--- src/rtl/loot_reel_scorer.sv ---
// Loot reel scorer: tracks a claw catching gold/rock loot, reels it in over a
// number of video frames, then awards level-scaled points with 16-bit saturation.
module loot_reel_scorer #(
    parameter int GOLD_VALUE       = 50,
    parameter int ROCK_VALUE       = 10,
    parameter int GOLD_REEL_FRAMES = 30,
    parameter int ROCK_REEL_FRAMES = 60
) (
    input  logic        clk,
    input  logic        resetN,
    input  logic        start_level,
    input  logic [2:0]  level_num,
    input  logic [7:0]  total_amount,
    input  logic [2:0]  caught_loot_type,
    input  logic        start_of_frame,
    output logic [2:0]  loot_in_hand,
    output logic        reel_busy,
    output logic [15:0] score,
    output logic        score_pulse,
    output logic [7:0]  collected_count,
    output logic        level_done
);

    typedef enum logic [2:0] {
        IDLE_ST,
        ARM_ST,
        WAIT_CATCH_ST,
        REEL_ST,
        AWARD_ST,
        DONE_ST
    } state_t;

    state_t      r_state;
    state_t      w_next_state;
    logic [7:0]  r_target;
    logic [7:0]  r_reel_cnt;
    logic [2:0]  r_loot;
    logic        r_busy;
    logic [15:0] r_score;
    logic        r_pulse;
    logic [7:0]  r_count;
    logic        r_done;

    logic        w_catch_valid;
    logic        w_last_frame;
    logic [16:0] w_value;

    // Gold is worth more on later levels; level 0 behaves like level 1.
    function automatic logic [16:0] award_value(input logic [2:0] ltype, input logic [2:0] lvl);
        logic [2:0] sh;
        sh = (lvl <= 3'd1) ? 3'd0 : lvl - 3'd1;
        if (ltype == 3'd1)
            award_value = 17'(GOLD_VALUE) << sh;
        else
            award_value = 17'(ROCK_VALUE);
    endfunction

    function automatic logic [15:0] sat_add(input logic [15:0] a, input logic [16:0] v);
        logic [17:0] s;
        s = {2'b00, a} + {1'b0, v};
        sat_add = (s > 18'h0FFFF) ? 16'hFFFF : s[15:0];
    endfunction

    assign w_catch_valid = (caught_loot_type == 3'd1) || (caught_loot_type == 3'd2);
    assign w_last_frame  = start_of_frame && (r_reel_cnt == 8'd1);
    assign w_value       = award_value(r_loot, level_num);

    always_ff @(posedge clk) begin
        if (resetN)
            r_state <= IDLE_ST;
        else
            r_state <= w_next_state;
    end

    always_comb begin
        w_next_state = r_state;
        case (r_state)
            IDLE_ST:       w_next_state = IDLE_ST;
            ARM_ST:        w_next_state = (total_amount == 8'd0) ? DONE_ST : WAIT_CATCH_ST;
            WAIT_CATCH_ST: if (w_catch_valid) w_next_state = REEL_ST;
            REEL_ST:       if (w_last_frame) w_next_state = AWARD_ST;
            AWARD_ST:      w_next_state = (r_count >= r_target) ? DONE_ST : WAIT_CATCH_ST;
            DONE_ST:       w_next_state = DONE_ST;
            default:       w_next_state = IDLE_ST;
        endcase
        if (start_level)
            w_next_state = ARM_ST;
    end

    // Score is applied on the final frame edge so score_pulse is visible during AWARD_ST.
    always_ff @(posedge clk) begin
        if (resetN) begin
            r_target   <= 8'd0;
            r_reel_cnt <= 8'd0;
            r_loot     <= 3'd0;
            r_busy     <= 1'b0;
            r_score    <= 16'd0;
            r_pulse    <= 1'b0;
            r_count    <= 8'd0;
            r_done     <= 1'b0;
        end else if (start_level) begin
            r_reel_cnt <= 8'd0;
            r_loot     <= 3'd0;
            r_busy     <= 1'b0;
            r_pulse    <= 1'b0;
            r_count    <= 8'd0;
            r_done     <= 1'b0;
            if (level_num <= 3'd1)
                r_score <= 16'd0;
        end else begin
            r_pulse <= 1'b0;
            case (r_state)
                ARM_ST: begin
                    r_target <= total_amount;
                    r_done   <= (total_amount == 8'd0);
                end
                WAIT_CATCH_ST: begin
                    if (w_catch_valid) begin
                        r_loot     <= caught_loot_type;
                        r_busy     <= 1'b1;
                        r_reel_cnt <= (caught_loot_type == 3'd1) ? 8'(GOLD_REEL_FRAMES)
                                                                 : 8'(ROCK_REEL_FRAMES);
                    end
                end
                REEL_ST: begin
                    if (start_of_frame && (r_reel_cnt != 8'd0))
                        r_reel_cnt <= r_reel_cnt - 8'd1;
                    if (w_last_frame) begin
                        r_score <= sat_add(r_score, w_value);
                        r_pulse <= 1'b1;
                        r_count <= (r_count == 8'hFF) ? r_count : r_count + 8'd1;
                        r_loot  <= 3'd0;
                        r_busy  <= 1'b0;
                    end
                end
                AWARD_ST: begin
                    r_done <= (r_count >= r_target);
                end
                default: ;
            endcase
        end
    end

    assign loot_in_hand    = r_loot;
    assign reel_busy       = r_busy;
    assign score           = r_score;
    assign score_pulse     = r_pulse;
    assign collected_count = r_count;
    assign level_done      = r_done;

endmodule

--- config.mk ---
export PLATFORM = asap7
export DESIGN_NAME = loot_reel_scorer
export DESIGN_NICKNAME = d
export VERILOG_FILES = /design/src/rtl/loot_reel_scorer.sv
export SDC_FILE = /design/constraint.sdc
export NUM_CORES = 1
export LEC_CHECK = 0
export ABC_AREA = 1
export BUFFER_PORTS_ARGS = -buffer_cell BUFx4_ASAP7_75t_R
export CORE_MARGIN = 3
export CORE_UTILIZATION = 64
export CORNER = WC
export DETAILED_ROUTE_END_ITERATION = 8
export PLACE_DENSITY = 0.87
export SLEW_MARGIN = 20
export SYNTH_ARGS = -nofsm -noshare
export SYNTH_HDL_FRONTEND = slang
export SYNTH_SLANG_ARGS = --single-unit
--- constraint.sdc ---
# times in ps, capacitances in fF
create_clock -name clk -period 930 [get_ports clk]
set_input_delay 46.5 -clock clk [delete_from_list [all_inputs] [get_ports clk]]
set_output_delay 46.5 -clock clk [all_outputs]
set_load 1 [all_outputs]
--- asap7_excerpts/config.mk ---
# Some lines of asap7/config.mk
# A value set with ?= is a default, which the design's own settings replace.
export DONT_USE_CELLS          = *x1p*_ASAP7* *xp*_ASAP7*
export DONT_USE_CELLS          += SDF* ICG*
export MIN_ROUTING_LAYER       ?= M2
export MIN_CLK_ROUTING_LAYER   ?= M4
export MAX_ROUTING_LAYER       ?= M7
--- asap7_excerpts/tech.lef ---
# Some lines of asap7/lef/asap7_tech_1x_201209.lef
LAYER M1
  TYPE ROUTING ;
  DIRECTION VERTICAL ;
  PITCH 0.036 ;
  WIDTH 0.018 ;
END M1
LAYER M2
  TYPE ROUTING ;
  DIRECTION HORIZONTAL ;
  WIDTH 0.018 ;
  PITCH 0.045 0.036 ;
END M2
LAYER M3
  TYPE ROUTING ;
  DIRECTION VERTICAL ;
  PITCH 0.036 ;
  WIDTH 0.018 ;
END M3
LAYER M4
  TYPE ROUTING ;
  DIRECTION HORIZONTAL ;
  PITCH 0.048 ;
  WIDTH 0.024 ;
END M4
LAYER M5
  TYPE ROUTING ;
  DIRECTION VERTICAL ;
  PITCH 0.048 ;
  WIDTH 0.024 ;
END M5
LAYER M6
  TYPE ROUTING ;
  DIRECTION HORIZONTAL ;
  PITCH 0.064 ;
  WIDTH 0.032 ;
END M6
LAYER M7
  TYPE ROUTING ;
  DIRECTION VERTICAL ;
  PITCH 0.064 ;
  WIDTH 0.032 ;
  TYPE ROUTING ;
  DIRECTION VERTICAL ;
END M7
# Some lines of asap7/lef/asap7sc7p5t_28_R_1x_220121a.lef
SITE asap7sc7p5t
  CLASS CORE ;
  SIZE 0.054 BY 0.270 ;
END asap7sc7p5t
--- asap7_excerpts/setRC.tcl ---
# Some lines of asap7/setRC.tcl
# Resistance in kohm and capacitance in fF, per um of wire. Final timing uses extracted values instead.
set_layer_rc -layer M2 -resistance 4.62311E-02 -capacitance 1.84542E-01
set_layer_rc -layer M3 -resistance 3.63251E-02 -capacitance 1.53955E-01
set_layer_rc -layer M4 -resistance 2.03083E-02 -capacitance 1.89434E-01
set_layer_rc -layer M5 -resistance 1.93005E-02 -capacitance 1.71593E-01
set_layer_rc -layer M6 -resistance 1.18619E-02 -capacitance 1.76146E-01
set_layer_rc -layer M7 -resistance 1.25311E-02 -capacitance 1.47030E-01
set_wire_rc -signal -resistance 3.23151E-02 -capacitance 1.73323E-01
set_wire_rc -clock -resistance 5.13971E-02 -capacitance 1.44549E-01
--- asap7_excerpts/cells.lib ---
/* An excerpt, not the whole library; the values are those that the flow read. Cells: for some kinds
   of gate, the type with the most instances after synthesis of the first run. It also covers part
   of the worst setup path after synthesis of the first run. Delay tables are given for some arcs of
   that path, cut to the rows and columns near its slews and loads. Where several tables fit an
   arc's edges, the slowest sets its delay; tables that set no delay on this path are left out. All
   files have the units and conditions of the first. Everything else is left out. */
/* asap7/lib/NLDM/asap7sc7p5t_AO_RVT_SS_nldm_211120.lib.gz */
library (asap7sc7p5t_AO_RVT_SS_nldm_211120) {
  delay_model : table_lookup;
  capacitive_load_unit (1,ff);
  leakage_power_unit : "1pW";
  time_unit : "1ps";
  voltage_unit : "1V";
  nom_temperature : 100;
  nom_voltage : 0.63;
  operating_conditions (PVT_0P63V_100C) {
    process : 1;
    temperature : 100;
    voltage : 0.63;
  }
  lu_table_template (delay_template_7x7_x1) {
    variable_1 : input_net_transition;
    variable_2 : total_output_net_capacitance;
  }
  cell (AO21x1_ASAP7_75t_R) {
    area : 0.08748;
    pin (Y) {
      direction : output;
      function : "(A1 * A2) + (B)";
      max_capacitance : 46.08;
      timing () {
        related_pin : "B";
        timing_sense : positive_unate;
        timing_type : combinational;
        when : "(!A1 * A2)";
        cell_fall (delay_template_7x7_x1) {
          index_1 ("10, 20");
          index_2 ("0.72, 1.44");
          values ( \
            "32.5565, 37.1781", \
            "34.9007, 39.5338" \
          );
        }
      }
    }
    pin (A1) {
      direction : input;
      capacitance : 0.514506;
    }
    pin (A2) {
      direction : input;
      capacitance : 0.528252;
    }
    pin (B) {
      direction : input;
      capacitance : 0.529141;
    }
  }
  cell (AOI21x1_ASAP7_75t_R) {
    area : 0.11664;
    leakage_power () {
      value : 1808.77;
    }
    pin (Y) {
      direction : output;
      function : "(!A1 * !B) + (!A2 * !B)";
      max_capacitance : 23.04;
    }
    pin (A1) {
      direction : input;
      capacitance : 1.02945;
    }
    pin (A2) {
      direction : input;
      capacitance : 0.885352;
    }
    pin (B) {
      direction : input;
      capacitance : 1.06635;
    }
  }
}
/* asap7/lib/NLDM/asap7sc7p5t_INVBUF_RVT_SS_nldm_220122.lib.gz */
library (asap7sc7p5t_INVBUF_RVT_SS_nldm_211120) {
  lu_table_template (delay_template_7x7_x1) {
    variable_1 : input_net_transition;
    variable_2 : total_output_net_capacitance;
  }
  cell (BUFx12f_ASAP7_75t_R) {
    area : 0.26244;
    pin (Y) {
      direction : output;
      function : "A";
      max_capacitance : 368.64;
      timing () {
        related_pin : "A";
        timing_sense : positive_unate;
        timing_type : combinational;
        cell_rise (delay_template_7x7_x1) {
          index_1 ("20, 40");
          index_2 ("5.76, 11.52, 23.04, 46.08");
          values ( \
            "26.4584, 30.3715, 37.3318, 50.3473", \
            "32.95, 36.8993, 43.8158, 56.9376" \
          );
        }
      }
    }
    pin (A) {
      direction : input;
      capacitance : 2.17579;
    }
  }
  cell (INVx1_ASAP7_75t_R) {
    area : 0.04374;
    leakage_power () {
      value : 707.158;
    }
    pin (Y) {
      direction : output;
      function : "!A";
      max_capacitance : 46.08;
      timing () {
        related_pin : "A";
        timing_sense : negative_unate;
        timing_type : combinational;
        cell_rise (delay_template_7x7_x1) {
          index_1 ("10, 20, 40");
          index_2 ("0.72, 1.44, 2.88, 5.76");
          values ( \
            "11.7055, 16.4251, 25.6911, 44.1006", \
            "15.21, 20.0288, 29.3156, 47.7034", \
            "20.1677, 26.8262, 36.9058, 55.3468" \
          );
        }
      }
    }
    pin (A) {
      direction : input;
      capacitance : 0.578766;
    }
  }
}
/* asap7/lib/NLDM/asap7sc7p5t_OA_RVT_SS_nldm_211120.lib.gz */
library (asap7sc7p5t_OA_RVT_SS_nldm_211120) {
  lu_table_template (delay_template_7x7_x1) {
    variable_1 : input_net_transition;
    variable_2 : total_output_net_capacitance;
  }
  cell (OAI21x1_ASAP7_75t_R) {
    area : 0.11664;
    pin (Y) {
      direction : output;
      function : "(!A1 * !A2) + (!B)";
      max_capacitance : 46.08;
      timing () {
        related_pin : "B";
        timing_sense : negative_unate;
        timing_type : combinational;
        when : "(!A1 * A2)";
        cell_fall (delay_template_7x7_x1) {
          index_1 ("20, 40");
          index_2 ("0.72, 1.44");
          values ( \
            "16.2831, 19.6217", \
            "21.2404, 25.5968" \
          );
        }
      }
    }
    pin (A1) {
      direction : input;
      capacitance : 1.02824;
    }
    pin (A2) {
      direction : input;
      capacitance : 0.874367;
    }
    pin (B) {
      direction : input;
      capacitance : 1.16756;
    }
  }
}
/* asap7/lib/NLDM/asap7sc7p5t_SEQ_RVT_SS_nldm_220123.lib */
library (asap7sc7p5t_SEQ_RVT_SS_nldm_220123) {
  lu_table_template (delay_template_7x7) {
    variable_1 : input_net_transition;
    variable_2 : total_output_net_capacitance;
  }
  cell (DFFHQNx1_ASAP7_75t_R) {
    area : 0.2916;
    leakage_power () {
      value : 3148.24;
    }
    pin (QN) {
      direction : output;
      function : "IQN";
      max_capacitance : 46.08;
      timing () {
        related_pin : "CLK";
        timing_sense : non_unate;
        timing_type : rising_edge;
        cell_rise (delay_template_7x7) {
          index_1 ("5, 10");
          index_2 ("0.72, 1.44, 2.88");
          values ( \
            "68.8935, 76.5347, 89.0468", \
            "70.7005, 78.3365, 90.8545" \
          );
        }
      }
    }
    pin (CLK) {
      direction : input;
      capacitance : 0.446638;
    }
    pin (D) {
      direction : input;
      capacitance : 0.524726;
    }
    ff (IQN,IQNN) {
      clocked_on : "CLK";
      next_state : "!D";
    }
  }
}
/* asap7/lib/NLDM/asap7sc7p5t_SIMPLE_RVT_SS_nldm_211120.lib.gz */
library (asap7sc7p5t_SIMPLE_RVT_SS_nldm_211120) {
  lu_table_template (delay_template_7x7_x1) {
    variable_1 : input_net_transition;
    variable_2 : total_output_net_capacitance;
  }
  cell (AND2x2_ASAP7_75t_R) {
    area : 0.08748;
    pin (Y) {
      direction : output;
      function : "(A * B)";
      max_capacitance : 92.16;
      timing () {
        related_pin : "B";
        timing_sense : positive_unate;
        timing_type : combinational;
        cell_fall (delay_template_7x7_x1) {
          index_1 ("10, 20, 40");
          index_2 ("1.44, 2.88, 5.76");
          values ( \
            "30.1334, 34.8366, 42.7967", \
            "33.7086, 38.4094, 46.3877", \
            "40.9098, 45.5245, 53.4123" \
          );
        }
      }
    }
    pin (A) {
      direction : input;
      capacitance : 0.447496;
    }
    pin (B) {
      direction : input;
      capacitance : 0.490388;
    }
  }
  cell (NAND2x1_ASAP7_75t_R) {
    area : 0.08748;
    leakage_power () {
      value : 1019.9;
    }
    pin (Y) {
      direction : output;
      function : "(!A) + (!B)";
      max_capacitance : 46.08;
    }
    pin (A) {
      direction : input;
      capacitance : 0.924899;
    }
    pin (B) {
      direction : input;
      capacitance : 0.924444;
    }
  }
  cell (NAND2x2_ASAP7_75t_R) {
    area : 0.1458;
    pin (Y) {
      direction : output;
      function : "(!A) + (!B)";
      max_capacitance : 92.16;
      timing () {
        related_pin : "B";
        timing_sense : negative_unate;
        timing_type : combinational;
        cell_fall (delay_template_7x7_x1) {
          index_1 ("40, 80");
          index_2 ("1.44, 2.88, 5.76, 11.52");
          values ( \
            "17.7914, 22.8616, 30.7435, 43.6297", \
            "22.7876, 29.7979, 40.5806, 56.8389" \
          );
        }
      }
    }
    pin (A) {
      direction : input;
      capacitance : 1.79122;
    }
    pin (B) {
      direction : input;
      capacitance : 1.91095;
    }
  }
}
Cells and area after synthesis of the first run, for the excerpt's cell types
- cells by type (cell type ; count ; area of all instances (um^2)):
    INVx1 ; 79 ; 3.455
    DFFHQNx1 ; 49 ; 14.288
    AOI21x1 ; 45 ; 5.249
    NAND2x1 ; 45 ; 3.937
    AND2x2 ; 29 ; 2.537
    OAI21x1 ; 20 ; 2.333
    AO21x1 ; 14 ; 1.225
    NAND2x2 ; 10 ; 1.458
    BUFx12f ; 3 ; 0.787
    other types (39) ; 177 ; 20.879
    all cells ; 471 ; 56.148

Worst setup path after synthesis of the first run, arc by arc
Ideal clock, no wire load.
- kind: reg-to-reg
- launch clock arrival: 0.0 ps
- arcs (cell type ; pins ; edge in and out ; input slew (ps) ; fanout ; output load (fF) ; arc delay (ps)):
    DFFHQNx1 ; CLK->QN ; rise->rise ; 0.0 ; 2 ; 2.49 ; 83.8
    NAND2x2 ; B->Y ; rise->fall ; 53.5 ; 3 ; 5.65 ; 33.7
    NOR2x2 ; B->Y ; fall->rise ; 40.0 ; 2 ; 2.62 ; 25.9
    BUFx12f ; A->Y ; rise->rise ; 38.1 ; 10 ; 15.28 ; 38.5
    INVx4 ; A->Y ; rise->fall ; 26.2 ; 2 ; 1.55 ; 12.0
    AO21x1 ; B->Y ; fall->fall ; 10.9 ; 2 ; 1.34 ; 36.7
    AND2x2 ; B->Y ; fall->fall ; 21.2 ; 1 ; 1.40 ; 34.0
    FAx1 ; CI->CON ; fall->rise ; 15.6 ; 3 ; 2.46 ; 53.5
    NOR2x1 ; B->Y ; rise->fall ; 101.7 ; 1 ; 1.02 ; 34.1
    OAI21x1 ; A1->Y ; fall->rise ; 34.2 ; 1 ; 0.89 ; 24.6
    AOI21x1 ; A2->Y ; rise->fall ; 29.9 ; 3 ; 2.00 ; 22.9
    INVx1 ; A->Y ; fall->rise ; 28.8 ; 1 ; 1.39 ; 22.6
    FAx1 ; CI->CON ; rise->fall ; 27.8 ; 1 ; 0.58 ; 26.2
    INVx1 ; A->Y ; fall->rise ; 38.6 ; 3 ; 3.12 ; 37.9
    NOR3x1 ; C->Y ; rise->fall ; 52.0 ; 1 ; 1.02 ; 33.8
    OAI21x1 ; A1->Y ; fall->rise ; 32.8 ; 2 ; 1.45 ; 28.3
    INVx1 ; A->Y ; rise->fall ; 36.6 ; 2 ; 1.76 ; 24.2
    AOI21x1 ; A2->Y ; fall->rise ; 26.1 ; 1 ; 1.17 ; 23.0
    OAI21x1 ; B->Y ; rise->fall ; 39.7 ; 1 ; 1.03 ; 23.0
    AOI21x1 ; A1->Y ; fall->rise ; 24.4 ; 1 ; 0.52 ; 17.4
- arrival: 636.3 ps
- required time: 900.1 ps
- setup slack: 263.8 ps

==> metrics.csv, run 1 <==
metric,value,unit
cp_max_fo,11,
worst_pin_slew,202,ps
startpoint_type,register,
cp_cell_sequence,NOR2x2 -> INVx4 -> AO21x1 -> AND2x2 -> FAx1 -> NOR2x1 -> OAI21x1 -> AOI21x1 -> INVx1 -> FAx1 -> INVx1 -> NOR3x1 -> OAI21x1 -> INVx1 -> AOI21x1 -> OAI21x1 -> AOI21x1,
fmax,1350,MHz
worst_ep_arrival_time,805,ps
netSwitchingFraction,24.0,%
wl_m2,373,µm
max-slew-margin-rel,36.7,%
pwr-share-seq,51.0,%
die_y,15.4,µm
grt_max_degree,20,
area_growth,10.3,%
hpwl,920,µm
path_class,reg -> reg,
drive_above_1_share,31.0,%
postCtsSetupRepairBufs,0,
dpl_worst_slack,198,ps
start_util,67.5,%
synth.area.top_cells,"DFFHQNx1 25%, AOI21x1 9.3%, NAND2x1 7.0%, INVx1 6.2%, NOR2x1 4.8%",
power_frac_clock,35.6,%
die_w,15.4,µm
dp.cells,562,
route.m4.wl,97,µm
synth_seq_area_share,25.4,%
drt_pass1_iterations,3,
period_minus_slack,739,ps
wl_per_cell,1.87,µm
fin_nets,527,
crit_family,simple AND/OR/NAND/NOR gates,
cts-hold-fix-buffers,1,
async_reset_ff_share,0,%
dieArea,236,µm²
synth-seq-cells,49,
finalCritPeriodShare,79.5,%
synth_area_leader_cell,DFFHQNx1,
finalSetupTns,0,ps
critPathBufInv,4,
wl_m3,560,µm
h-tree-depth,2,
clk_path_buf_depth,2,
slew_violations,0,
yosysTopAreaCellShare,25.4,%
max_stage_delay,133,ps
gp_congestion,0.596,
power.leakage,863,nW
viasPerCell,6.80,
syn_area,56.1,µm²
rsz0062_at_grt,no,
finalClockSkew,11.8,ps
cts_sinks,49,
end_kind,register,
clk_pin_slew,73,ps
final_cell_mix,"79 x INVx1, 49 x DFFHQNx1, 47 x BUFx4",
grt_pass1_vias,3701,
rows,33,
drt-total-wl,1070,µm
numCtsBuffers,5,
ys_dominant_reg_cell,DFFHQNx1,
cp.required,996,ps
grt_pass1_wl,1740,µm
ir_drop,1000,µV
fin_util,74.4,%
io_pins,48,
cts_tree,done,
p_per_area,1620,mW/mm²
setup_viol,0,
netSwitchingPower,0.0240,mW
cts-resized-gates,0,
power,0.100,mW
drtAntennaViolNets,0,
clockRootBuffer,BUFx2,
combinationalPowerShare,13.4,%
synthCells,471,
drv_cap,0,
synth_cell_types,48,
synth_fp_nets,492,
route.detailed.drc,0,
drtIter0Drc,30,
vias,3895,
diodes,0,
layout_commonest_cell,INVx1,
setup_ws,191,ps
synth_warnings,1,
core_area,83.2,µm²
fin_cells,573,
grt.overflow.total,0,
track_usage,5.63,%
hold_path_class,in -> reg,
syn_area_per_cell,0.119,µm²
crit_path_top_delay_cell,DFFHQNx1,
clock_latency,87,ps
status,"complete, no violations",
intPower,0.0754,mW
io_buffers,47,
hold_viol_final,0,
## cells in the mapped netlist (2+ instances only)
cell / instances
OR2x2: 2
BUFx2: 16
OR5x1: 2
BUFx12f: 3
AND3x1: 19
MAJx2: 3
DFFHQNx1: 49
AOI221x1: 2
FAx1: 3
INVx2: 2
XNOR2x2: 2
NAND3x1: 7
NOR2x1: 31
AND2x4: 2
AO21x1: 14
AOI21x1: 45
NAND2x2: 10
AOI22x1: 10
OA21x2: 10
AOI211x1: 4
AND2x2: 29
INVx1: 79
AND4x1: 3
NAND2x1: 45
AND5x1: 3
XOR2x2: 8
NOR3x1: 4
NOR2x2: 7
OR3x1: 6
OAI21x1: 20
INVx3: 2
NAND3x2: 2
OA211x2: 11
INVx4: 2
## sequential cells by signal (all words and copies together), names as in the netlist, 3 cells and up
signal and count:
r_reel_cnt 8, collected_count 8, score 16, r_target 8, r_state 3, loot_in_hand 3
## power groups by stage
stage	combinational [mW]	clock, mW	sequential, mW
final	0.0135	0.0357	0.0512
after global routing	0.0141	0.0372	0.0513
after CTS	0.0134	0.0358	0.0511
after detailed placement	0.0133	0	0.0532
after global placement	0.0131	0	0.0532
after floorplan	0.0117	0	0.0531
## per-stage QoR
stage | area (µm²) | hold slack, ps
5_1_grt | 61.9 | 0.300
3_5_place_dp | 60.5 | 86.8
6_report | 61.9 | 9.20
4_1_cts | 61.8 | 6.70
3_3_place_gp | 60.5 | 88.4
2_1_floorplan | 56.1 | 62.0
## cells by family after synthesis
kind of cell / synth area share (%)
and+or+nand+nor: 32.5
DFF: 25.4
buffers and inverters: 11.5
adders and majority gates: 1.79
AOI/OAI and AO/OA: 25.9
xor gates and xnor gates: 2.86
## worst paths after layout
check	from	end	slack, ps	cells past startpoint
worst min register to register	collected_count[1]	collected_count[1]	88	1
worst max register to register	loot_in_hand[0]	score[10]	191	17
worst min-delay path	total_amount[2]	r_target[2]	9	2
worst max-delay path	loot_in_hand[0]	score[10]	191	17
## per-layer routing
layer / vias to the layer above / track usage [%] / share of wire [%]
M1: 1590 / - / -
M3: 169 / 12.0 / 52
M4: 37 / 2.23 / 9.0
M5: 0 / 1.65 / 4.0
M7: - / 0 / 0
M2: 2099 / 11.3 / 35
M6: 0 / 0 / 0
## area by class of cell
class	instances	area, µm²
Timing Repair Buffer	50	5.02
Fill cell	436	21.3
Multi-Input combinational cell	314	35.4
Inverter	86	4.04
Sequential cell	49	14.3
Clock buffer	8	1.21
Tap cell	66	1.92
## worst register-to-register path: cells and delay by family (launching register included)
| family | cells | stage delay [ps] |
|---|---|---|
| buffers and inverters | 4 | 118 |
| DFF | 1 | 133 |
| AOI/OAI and AO/OA | 7 | 193 |
| and+or+nand+nor | 4 | 193 |
| adders and majority gates | 2 | 85 |
Power figures use the tool's default switching activity.
==> run 2: changes to the inputs <==
Settings changed: ABC_AREA 1 to 0, CORE_UTILIZATION 64 to 59, PLACE_DENSITY 0.87 to 0.82.
Clock period 930 ps to 760 ps, I/O delays scaled along.
==> run 2 against run 1 <==
Net effect:
- the flow now finishes with violations (setup timing)
- fmax is 4.5% lower
- worst setup slack got worse by 200 ps
- clock skew shrank 0.87 ps
- critical path depth rose by 1
- synthesized area shrank 7.5%
- highest routed layer unchanged
==> metrics.csv, run 2 <==
metric,value,unit,change
r2r_end,score[10],,unchanged
cp_max_fo,2,,was 11
core_area,83.2,µm²,unchanged
synth_seq_area_share,27.5,%,was 25.4%
finalCritPeriodShare,102,%,was 79.5%
period_minus_slack,774,ps,was 739 ps
yosysTopAreaCellShare,27.5,%,was 25.4%
hold_viol_final,0,,unchanged
rsz0062_at_grt,yes,,was no
setup_viol,1,,was 0
grt.overflow.total,0,,unchanged
viasPerCell,7.39,,was 6.80
hpwl,913,µm,was 920 µm
clock_latency,87,ps,about the same
finalClockSkew,10.9,ps,was 11.8 ps
fin_nets,519,,was 527
max-slew-margin-rel,34.6,%,was 36.7%
cts_sinks,49,,unchanged
layout_commonest_cell,INVx1,,unchanged
die_y,15.4,µm,about the same
finalSetupTns,-13.8,ps,was 0 ps
drt-total-wl,1160,µm,was 1070 µm
drtIter0Drc,144,,was 30
hold_path_class,in -> reg,,unchanged
slew_violations,0,,unchanged
power.leakage,884,nW,was 863 nW
syn_area,51.9,µm²,was 56.1 µm²
route.detailed.drc,0,,unchanged
diodes,0,,unchanged
synthCells,437,,was 471
drive_above_1_share,40.7,%,was 31.0%
h-tree-depth,2,,unchanged
synth_cell_types,43,,was 48
gp_congestion,0.563,,was 0.596
ys_dominant_reg_cell,DFFHQNx1,,unchanged
syn_area_per_cell,0.119,µm²,about the same
yosys.area_share.simple,30.8,%,was 32.5%
r2r_slack,-14,ps,was 191 ps
synth_most_common_cell,INVx1,,unchanged
rows,33,,unchanged
drt_pass1_iterations,4,,was 3
dieArea,237,µm²,was 236 µm²
end_kind,register,,unchanged
worst_ep_arrival_time,840,ps,was 805 ps
whs_path_depth,3,,was 2
worst_pin_slew,209,ps,was 202 ps
largest_reg_flops,16,,unchanged
clk_pin_slew,70,ps,was 73 ps
grt_pass1_wl,1760,µm,was 1740 µm
reg2reg_depth,18,,was 17
synth_compound_area_share,23.5,%,was 25.9%
violations,setup timing,,
synthTopCellsByCount,"55 x INVx1, 49 x DFFHQNx1, 31 x NAND2x1",,"was 79 x INVx1, 49 x DFFHQNx1, 45 x AOI21x1, 45 x NAND2x1, 31 x NOR2x1"
status,"complete, but fails checks",,"was complete, no violations"
grt_pass1_vias,3582,,"was 3,701"
die_w,15.4,µm,about the same
setup_ws,-13.8,ps,was 191 ps
synth_xor_xnor_area_share,5.56,%,was 2.86%
grt_max_degree,17,,was 20
clockRootBuffer,BUFx2,,unchanged
cp.required,826,ps,was 996 ps
holdPathEnd,score[14],,was r_target[2]
cts_tree,done,,unchanged
synth-seq-cells,49,,unchanged
io_buffers,47,,unchanged
io_pins,48,,unchanged
final_cell_mix,"54 x INVx1, 49 x DFFHQNx1, 47 x BUFx4",,"was 79 x INVx1, 49 x DFFHQNx1, 47 x BUFx4"
dpl_worst_slack,-11.3,ps,was 198 ps
synth_warnings,1,,unchanged
path_class,reg -> reg,,unchanged
startpoint_type,register,,unchanged
ir_drop,991,µV,was 1000 µV
synth_fa_ha_area_share,2.95,%,was 1.79%
power,0.111,mW,was 0.100 mW
synth.area.top_cells,"DFFHQNx1 28%, NAND2x1 5.2%, OA21x2 5.1%, OR3x1 5.1%, INVx1 4.6%",,"was DFFHQNx1 25%, AOI21x1 9.3%, NAND2x1 7.0%, INVx1 6.2%, NOR2x1 4.8%"
synth_area_leader_cell,DFFHQNx1,,unchanged
start_util,62.4,%,was 67.5%
wl_per_cell,2.05,µm,was 1.87 µm
drtAntennaViolNets,0,,unchanged
fmax,1290,MHz,was 1350 MHz
clk_path_buf_depth,2,,unchanged
numCtsBuffers,5,,unchanged
synth_comb_area_leader,simple AND/OR/NAND/NOR gates,,unchanged
p_per_area,1860,mW/mm²,was 1620 mW/mm²
async_reset_ff_share,0,%,unchanged
rr_startpoint,loot_in_hand[1],,was loot_in_hand[0]
worstHoldStart,resetN,,was total_amount[2]
vias,4176,,"was 3,895"
synth_fp_nets,458,,was 492
track_usage,5.72,%,was 5.63%
area_growth,14.8,%,was 10.3%
drv_cap,0,,unchanged
==> run 2: changes by cell type after synthesis, sizes merged, moves of 13 or more <==
cell,before,now
OA21,10,26
AO21,15,28
NAND2,55,31
AOI21,45,9
OR3,6,30
NOR2,38,18
INV,86,58
==> run 2: layout make-up <==
class / count / area (µm²)
multi-input combinational: 305 / 32.8
fill: 462 / 23.6
sequential: 49 / 14.3
timing repair buffer: 79 / 7.16
inverter: 58 / 2.60
tap: 66 / 1.92
clock buffer: 8 / 0.846
==> run 2: logic make-up (layout without fill, tap and decap cells) <==
family	Yosys count	count (layout)
simple gates	169	169
fa+ha+maj	10	10
buf+inv	83	145
xor+xnor	18	18
compound gates	108	108
flops	49	49
==> run 2: where the power goes <==
part | internal [mW] | switching (mW)
clock network | 0.0150 | 0.0189
registers | 0.0610 | 0.00109
logic | 0.00737 | 0.00696
==> run 2: worst max path at each step <==
stage / from / endpoint / cells past startpoint
5_1_grt: loot_in_hand[1] / score[10] / 18
3_3_place_gp: loot_in_hand[2] / score[10] / 18
2_1_floorplan: loot_in_hand[2] / score[10] / 18
4_1_cts: loot_in_hand[1] / score[10] / 18
6_report: loot_in_hand[1] / score[10] / 18
3_5_place_dp: loot_in_hand[1] / score[2] / 15
==> run 2: metal layers <==
metal / vias to the layer above / global-route usage, % / wire length (µm)
M7: - / 0 / 0
M6: 0 / 0 / 0
M5: 0 / 1.32 / 35
M4: 37 / 2.58 / 134
M3: 273 / 11.7 / 582
M2: 2250 / 12.0 / 409
M1: 1616 / - / -
==> run 2: critical path: stages (launching register included) <==
cell and delay, ps:
DFFHQNx1 99, INVx2 16, OR3x1 49, AO21x1 38, AND2x2 35, FAx1 36
AND4x1 53, AO21x1 28, AO22x2 34, AND2x4 29, FAx1 29, MAJx2 52
MAJx2 46, NAND2x1 21, AND2x2 33, XNOR2x2 54, OA21x2 39, NOR2x1 18
OA31x2 43
==> run 2: metrics by stage <==
step	std cells	util, %	hold slack, ps	cell area [µm²]
after floorplan	437	-	52.0	52.0
after global placement	538	68.8	92.2	57.2
after detailed placement	538	68.8	91.1	57.2
after CTS	554	70.5	0.397	58.7
after global routing	565	71.6	7.52	59.6
final	565	71.6	9.78	59.6
==> run 2: repair_timing <==
action | in CTS | in global routing
endpoints found under the hold margin | 9 | 8
resized for setup | 2 | 1
pin swaps | 11 | 10
hold buffers | 1 | 8
setup buffers | 7 | 3
endpoints found under the setup margin | 8 | 12
